File: config.mk
export PLATFORM = ihp-sg13g2
export DESIGN_NAME = sram
export DESIGN_NICKNAME = d
export VERILOG_FILES = /design/src/rtl/sram_pkg.sv /design/src/rtl/sram_clear_ctrl.sv /design/src/rtl/sram.sv
export SDC_FILE = /design/constraint.sdc
export NUM_CORES = 2
export LEC_CHECK = 0
export BUFFER_PORTS_ARGS = -buffer_cell sg13g2_buf_1
export CAP_MARGIN = 10
export CORE_MARGIN = 20
export CORE_UTILIZATION = 30
export DETAILED_ROUTE_END_ITERATION = 6
export PLACE_DENSITY_LB_ADDON = 0.08
export SYNTH_ARGS = -nofsm -noshare
export SYNTH_HDL_FRONTEND = slang
export SYNTH_SLANG_ARGS = --single-unit
File: constraint.sdc
create_clock -name clk -period 2.15 [get_ports clk]
set_input_delay 0.645 -clock clk [delete_from_list [all_inputs] [get_ports clk]]
set_output_delay 0.645 -clock clk [all_outputs]
set_load 0.02 [all_outputs]
File: src/rtl/sram_pkg.sv
// Shared defaults, clear-FSM state type and small helpers for the sram block.
// The clear sweep is compiled in only when SRAM_CLEAR_EN is defined.
package sram_pkg;

  localparam int SRAM_DATA_W = 8;
  localparam int SRAM_ADDR_W = 8;

  typedef enum logic {
    CLEAR = 1'b0,
    READY = 1'b1
  } clr_state_e;

  // rd is active-low; a read only happens while the chip is selected.
  function automatic logic rd_active(input logic cs, input logic rd);
    return cs & ~rd;
  endfunction

endpackage

File: src/rtl/sram_clear_ctrl.sv
// Post-reset clear sweep: writes zero to every word, one per clock, then
// releases the array to the host. Used only in SRAM_CLEAR_EN builds.
module sram_clear_ctrl
  import sram_pkg::*;
#(
  parameter int ADDR_W = SRAM_ADDR_W
) (
  input  logic              clk,
  input  logic              rst_n,
  output logic              busy,
  output logic              clr_we,
  output logic [ADDR_W-1:0] clr_addr
);

  localparam logic [ADDR_W-1:0] CNT_ONE  = {{(ADDR_W-1){1'b0}}, 1'b1};
  localparam logic [ADDR_W-1:0] CNT_LAST = {ADDR_W{1'b1}};

  clr_state_e        state_r;
  logic [ADDR_W-1:0] cnt_r;
  logic              busy_r;

  // Sweep FSM: reset always restarts the sweep from word 0.
  always_ff @(posedge clk or negedge rst_n) begin
    if (!rst_n) begin
      state_r <= CLEAR;
      cnt_r   <= {ADDR_W{1'b0}};
      busy_r  <= 1'b1;
    end else begin
      case (state_r)
        CLEAR: begin
          if (cnt_r == CNT_LAST) begin
            state_r <= READY;
            cnt_r   <= {ADDR_W{1'b0}};
            busy_r  <= 1'b0;
          end else begin
            cnt_r <= cnt_r + CNT_ONE;
          end
        end
        READY: begin
          state_r <= READY;
          busy_r  <= 1'b0;
        end
        default: begin
          state_r <= CLEAR;
          cnt_r   <= {ADDR_W{1'b0}};
          busy_r  <= 1'b1;
        end
      endcase
    end
  end

  assign busy     = busy_r;
  assign clr_we   = (state_r == CLEAR);
  assign clr_addr = cnt_r;

endmodule

File: src/rtl/sram.sv
// Single-port synchronous RAM, registered read data, read-before-write.
// Define SRAM_CLEAR_EN to add the post-reset zero sweep and the busy port.
module sram
  import sram_pkg::*;
#(
  parameter int DATA_W = SRAM_DATA_W,
  parameter int ADDR_W = SRAM_ADDR_W,
  parameter int DEPTH  = 32'd1 << ADDR_W
) (
  input  logic              clk,
  input  logic              rst_n,
  output logic [DATA_W-1:0] dout,
  input  logic [DATA_W-1:0] din,
  input  logic [ADDR_W-1:0] addr,
  input  logic              wr,
  input  logic              rd,
  input  logic              cs
`ifdef SRAM_CLEAR_EN
  ,
  output logic              busy
`endif
);

  logic [DATA_W-1:0] mem_r [DEPTH];
  logic [DATA_W-1:0] dout_r;
  logic              we_s;
  logic              re_s;
  logic [ADDR_W-1:0] waddr_s;
  logic [DATA_W-1:0] wdata_s;

`ifdef SRAM_CLEAR_EN
  logic              clr_we_s;
  logic [ADDR_W-1:0] clr_addr_s;

  sram_clear_ctrl #(
    .ADDR_W (ADDR_W)
  ) u_clear_ctrl (
    .clk      (clk),
    .rst_n    (rst_n),
    .busy     (busy),
    .clr_we   (clr_we_s),
    .clr_addr (clr_addr_s)
  );

  // While sweeping, the clear port owns the array and host reads are blocked.
  always_comb begin
    we_s    = 1'b0;
    re_s    = 1'b0;
    waddr_s = addr;
    wdata_s = din;
    if (clr_we_s) begin
      we_s    = 1'b1;
      waddr_s = clr_addr_s;
      wdata_s = {DATA_W{1'b0}};
    end else begin
      we_s = cs & wr;
      re_s = rd_active(cs, rd);
    end
  end
`else
  // Host port drives the array directly.
  always_comb begin
    we_s    = cs & wr;
    re_s    = rd_active(cs, rd);
    waddr_s = addr;
    wdata_s = din;
  end
`endif

  // Array: a write coinciding with reset is dropped, contents otherwise kept.
  always_ff @(posedge clk) begin
    if (rst_n && we_s) begin
      mem_r[waddr_s] <= wdata_s;
    end
  end

  // Read register samples the old word, giving read-before-write.
  always_ff @(posedge clk or negedge rst_n) begin
    if (!rst_n) begin
      dout_r <= {DATA_W{1'b0}};
    end else if (re_s) begin
      dout_r <= mem_r[addr];
    end
  end

  assign dout = dout_r;

endmodule

==> impl_results.html <==
<table>
<tr><th>Metric</th><th>Value</th></tr>
<tr><th colspan="2">STA</th></tr>
<tr><td>Pin slew with the least headroom to its limit</td><td>507.8 ps</td></tr>
<tr><td>Maximum clock rate</td><td>roughly 440 MHz</td></tr>
<tr><td>Relative slew slack</td><td>79.75%</td></tr>
<tr><td>Final setup violation count</td><td>4</td></tr>
<tr><td>RSZ-0062 raised after global routing</td><td>no</td></tr>
<tr><td>Smallest setup slack after layout</td><td>-110.7 ps</td></tr>
<tr><td>Min cycle time layout</td><td>~2300 ps</td></tr>
<tr><td>Post-Route Hold Slack</td><td>313.5 ps</td></tr>
<tr><td>Fin Setup TNS</td><td>-188.9 ps</td></tr>
<tr><td>Number of max-fanout violations in the final report</td><td>8</td></tr>
<tr><td>Clk_skew</td><td>approximately 25 ps</td></tr>
<tr><td>Share of the clock period used by the worst path after layout</td><td>105.1%</td></tr>
<tr><td>Fin. Hold Viols</td><td>0</td></tr>
<tr><td>Final slew viol count</td><td>0</td></tr>
<tr><th colspan="2">Yosys</th></tr>
<tr><td>Number of register bits inferred by synthesis</td><td>about 2100</td></tr>
<tr><td>Average footprint of a synthesized cell</td><td>28.81 um2</td></tr>
<tr><td>Fraction of the yosys area taken by sequential cells</td><td>55.60%</td></tr>
<tr><td>Cell variety after synth</td><td>38</td></tr>
<tr><td>Post-synthesis share of cell area spent on xor and xnor gates</td><td>0%</td></tr>
<tr><td>Synth Warn #</td><td>1</td></tr>
<tr><td>Dominant combinational cell family by area after synthesis</td><td>multiplexers</td></tr>
<tr><td>Post-synthesis cell area</td><td>181200 um2</td></tr>
<tr><td>Syn Inst Count</td><td>around 6300</td></tr>
<tr><td>Post-synth top flop</td><td>sg13g2_dfrbpq_1</td></tr>
<tr><td>Basic-gate share of the synthesized area counting and, or, nand and nor cells</td><td>3.146%</td></tr>
<tr><td>Fraction of the mapped netlist area in compound gates</td><td>0.7010%</td></tr>
<tr><td>Post-synthesis mux area share</td><td>between 30% and 40%</td></tr>
<tr><th colspan="2">Clock tree</th></tr>
<tr><td>Clock latency of the later-clocked register in the worst-skew pair</td><td>a little under 500 ps</td></tr>
<tr><td>Clock sinks</td><td>2056</td></tr>
<tr><td>Clock Root Buffer</td><td>sg13g2_buf_16</td></tr>
<tr><td>CTS tree</td><td>done</td></tr>
<tr><td>Number of buffers inserted during clock tree synthesis</td><td>approximately 330</td></tr>
<tr><td>Reg clk slew, reported paths</td><td>30 ps</td></tr>
<tr><td>Max Buffers Root-to-Sink</td><td>4</td></tr>
<tr><td>Max H-tree Level</td><td>6</td></tr>
<tr><th colspan="2">Global route</th></tr>
<tr><td>GRT overflow</td><td>0</td></tr>
<tr><td>Vias in the first global route</td><td>63810</td></tr>
<tr><td>First-pass GRT wire length</td><td>611500 um</td></tr>
<tr><td>Antenna violations before repair</td><td>10</td></tr>
<tr><td>Overall routing resource usage</td><td>8.383%</td></tr>
<tr><td>Pin count of the biggest net entering global routing</td><td>17</td></tr>
<tr><th colspan="2">Placed design</th></tr>
<tr><td>Worst slack at placement</td><td>-950.8 ps</td></tr>
<tr><td>Number of port buffers</td><td>28</td></tr>
<tr><td>Detailed Place HPWL</td><td>roughly 340000 um</td></tr>
<tr><td>Final weighted congestion in routability-driven placement</td><td>around 0.46</td></tr>
<tr><td>Area after detailed placement</td><td>206000 um2</td></tr>
<tr><td>Cell Count Post-Placement</td><td>9076</td></tr>
<tr><th colspan="2">Worst setup path</th></tr>
<tr><td>Reg2reg path depth</td><td>7</td></tr>
<tr><td>Startpoint type of the worst setup path</td><td>primary input</td></tr>
<tr><td>Crit Path Class</td><td>primary input to flop</td></tr>
<tr><td>Required @ worst endpoint</td><td>2520 ps</td></tr>
<tr><td>Max FO, Critical Path</td><td>8</td></tr>
<tr><td>Category of the worst setup path capture point</td><td>flop</td></tr>
<tr><td>Max incr delay on CP</td><td>370 ps</td></tr>
<tr><td>Cell chain of the critical path</td><td>buf_4 -&gt; buf_16 -&gt; buf_1 -&gt; buf_16 -&gt; buf_2 -&gt; buf_8 -&gt; mux4_1 -&gt; mux4_1 -&gt; a22oi_1 -&gt; buf_8 -&gt; nand2_1 -&gt; nor4_2 -&gt; a21oi_2</td></tr>
<tr><td>Cell with the biggest individual delay on the critical path</td><td>sg13g2_a22oi_1</td></tr>
<tr><td>Arrival @ worst endpoint</td><td>2630 ps</td></tr>
<tr><th colspan="2">Layout</th></tr>
<tr><td>Core Util, Final</td><td>37.08%</td></tr>
<tr><td>Final non-filler cell total</td><td>about 9500</td></tr>
<tr><td>Area growth from synthesis to final layout</td><td>22.59%</td></tr>
<tr><td>Fraction of layout cells with a size suffix above 1</td><td>between 10% and 20%</td></tr>
<tr><td>Final cell area excluding filler cells</td><td>~220000 um2</td></tr>
<tr><td>Net total in the final layout</td><td>9434</td></tr>
<tr><th colspan="2">Pwr</th></tr>
<tr><td>Leakage power figure</td><td>25280 nW</td></tr>
<tr><td>Peak supply drop</td><td>0.01443 V</td></tr>
<tr><td>Post-layout total power</td><td>92.88 mW</td></tr>
<tr><td>Pwr dens</td><td>between 400 and 500 nW/um2</td></tr>
<tr><th colspan="2">Run status</th></tr>
<tr><td>Result of the run</td><td>complete, but fails checks</td></tr>
<tr><td>Failing checks</td><td>fanout limit, setup timing</td></tr>
<tr><th colspan="2">Floorplan</th></tr>
<tr><td>Starting density of the core</td><td>30.25%</td></tr>
<tr><td>Standard-cell rows</td><td>204</td></tr>
<tr><td>Width of the die</td><td>about 800 um</td></tr>
<tr><td>Number of placed I/O pins</td><td>29</td></tr>
<tr><td>Core Area</td><td>598900 um2</td></tr>
<tr><td>Die outline area</td><td>667600 um2</td></tr>
<tr><td>Die H</td><td>817.1 um</td></tr>
<tr><td>Total number of tap cells</td><td>0</td></tr>
<tr><th colspan="2">Drt</th></tr>
<tr><td>Wire length per cell</td><td>47.20 um</td></tr>
<tr><td>DRC violations left</td><td>0</td></tr>
<tr><td>Metal2 routed wirelength after detailed routing</td><td>roughly 230000 um</td></tr>
<tr><td>Total detailed-routing wirelength</td><td>around 450000 um</td></tr>
<tr><td>Metal4 wire length</td><td>3617 um</td></tr>
<tr><td>Metal3 wire length</td><td>between 200000 and 250000 um</td></tr>
<tr><td>Number of iterations in the first detailed-routing pass</td><td>4</td></tr>
<tr><td>Vias post-DR</td><td>approximately 56000</td></tr>
<tr><td>Number of nets still failing antenna checks after routing</td><td>0</td></tr>
<tr><td>Initial drt markers</td><td>2042</td></tr>
<tr><td>Average vias per placed instance</td><td>5.947</td></tr>
<tr><th colspan="2">Min path</th></tr>
<tr><td>Hold Path Class</td><td>flop to flop</td></tr>
<tr><td>Hold-critical path depth</td><td>1</td></tr>
<tr><th colspan="2">Flow run</th></tr>
<tr><td>Count of max-cap constraint violations</td><td>0</td></tr>
</table>
-- registers in the layout, summed over array words and instances (netlist names) --
signal  flops
dout        8
mem_r    2048
-- routing by layer --
metal   track usage (%)  share of wire [%]  vias up
Metal1                -                  -    29460
Metal2            18.79                 51    26450
Metal3            14.94                 48      339
Metal5          0.01099              0.038        -
Metal4          0.07574               0.81        4
-- timing repair --
action / 4_1_cts / 5_1_grt
setup buffers: 0 / 11
hold buffers: 0 / 0
setup endpoints to repair: 3 / 6
pin swaps: 1 / 13
resized for setup: 6 / 27
-- Yosys cell counts (48+ instances only) --
cell type	number	share of area, %
sg13g2_buf_4	192	1.5
sg13g2_mux4_1	555	12
sg13g2_o21ai_1	48	0.24
sg13g2_dfrbpq_1	2056	56
sg13g2_nor2_1	120	0.48
sg13g2_buf_16	68	1.7
sg13g2_nand2b_1	62	0.31
sg13g2_nand3_1	57	0.29
sg13g2_buf_1	244	0.98
sg13g2_buf_8	224	2.9
sg13g2_nand2_1	114	0.46
sg13g2_a22oi_1	51	0.31
sg13g2_mux2_1	2146	21
sg13g2_nand2_2	127	0.76
-- logic make-up (layout without fill, tap and decap cells) --
group | Yosys count | after routing
multiplexers | 2701 | 2701
flip-flops | 2056 | 2056
buffers and inverters | 781 | 1873
AND/OR/NAND/NOR | 622 | 622
AO/OA/AOI/OAI | 126 | 126
other | 1 | 2080
-- cell usage in the layout, fill, tap and decap left out, types with 7 or more instances in the layout --
master,Yosys,layout
sg13g2_buf_8,224,459
sg13g2_nor4_2,6,9
sg13g2_tiehi,1,2048
sg13g2_a22oi_1,51,51
sg13g2_o21ai_1,48,48
sg13g2_a21oi_1,20,19
sg13g2_nor2b_1,24,24
sg13g2_inv_1,9,9
sg13g2_buf_16,68,426
sg13g2_nand3_1,57,57
sg13g2_nand2b_1,62,62
sg13g2_buf_1,244,546
sg13g2_nor4_1,18,15
sg13g2_buf_4,192,208
sg13g2_buf_2,42,223
sg13g2_mux4_1,555,555
sg13g2_nand4_1,15,15
sg13g2_and2_1,30,30
sg13g2_nor3_1,7,7
sg13g2_mux2_1,2146,2146
sg13g2_nor2_1,120,119
sg13g2_dfrbpq_1,2056,2056
sg13g2_nand2_1,114,113
sg13g2_antennanp,0,32
sg13g2_nand2_2,127,128
sg13g2_nor2_2,22,23
-- final cells by class --
cell class | instances | area, um2
tie | 2048 | 14860
inverter | 11 | 67.13
sequential | 2056 | 100700
clock buffer | 341 | 15470
fill | 35540 | 376800
antenna | 32 | 174.2
multi-input combinational | 3449 | 67100
timing repair buffer | 1521 | 23690
-- critical path, delay by kind of cell --
kind / cells / cell delay [ps]
buffers and inverters: 7 / 830
multiplexers: 2 / 450
AO/OA/AOI/OAI: 2 / 420
AND/OR/NAND/NOR: 2 / 270
-- power by group --
group          total [mW]  switching [mW]  internal, mW
registers            52.9           0.241          52.6
logic                4.51            2.20          2.31
clock network        35.5            12.5          23.0
-- worst paths after layout --
| kind | startpoint | slack, ps | end |
|---|---|---|---|
| max | addr[1] | -110 | dout[1] |
| min | mem_r[218][4] | 310 | mem_r[218][4] |
| max reg2reg | mem_r[159][1] | 380 | dout[1] |
| min reg2reg | mem_r[218][4] | 310 | mem_r[218][4] |
| max in group asynchronous | rst_n | 1250 | dout[4] |
| min in group asynchronous | rst_n | 860 | dout[6] |
(Power assumes the default switching activity.)
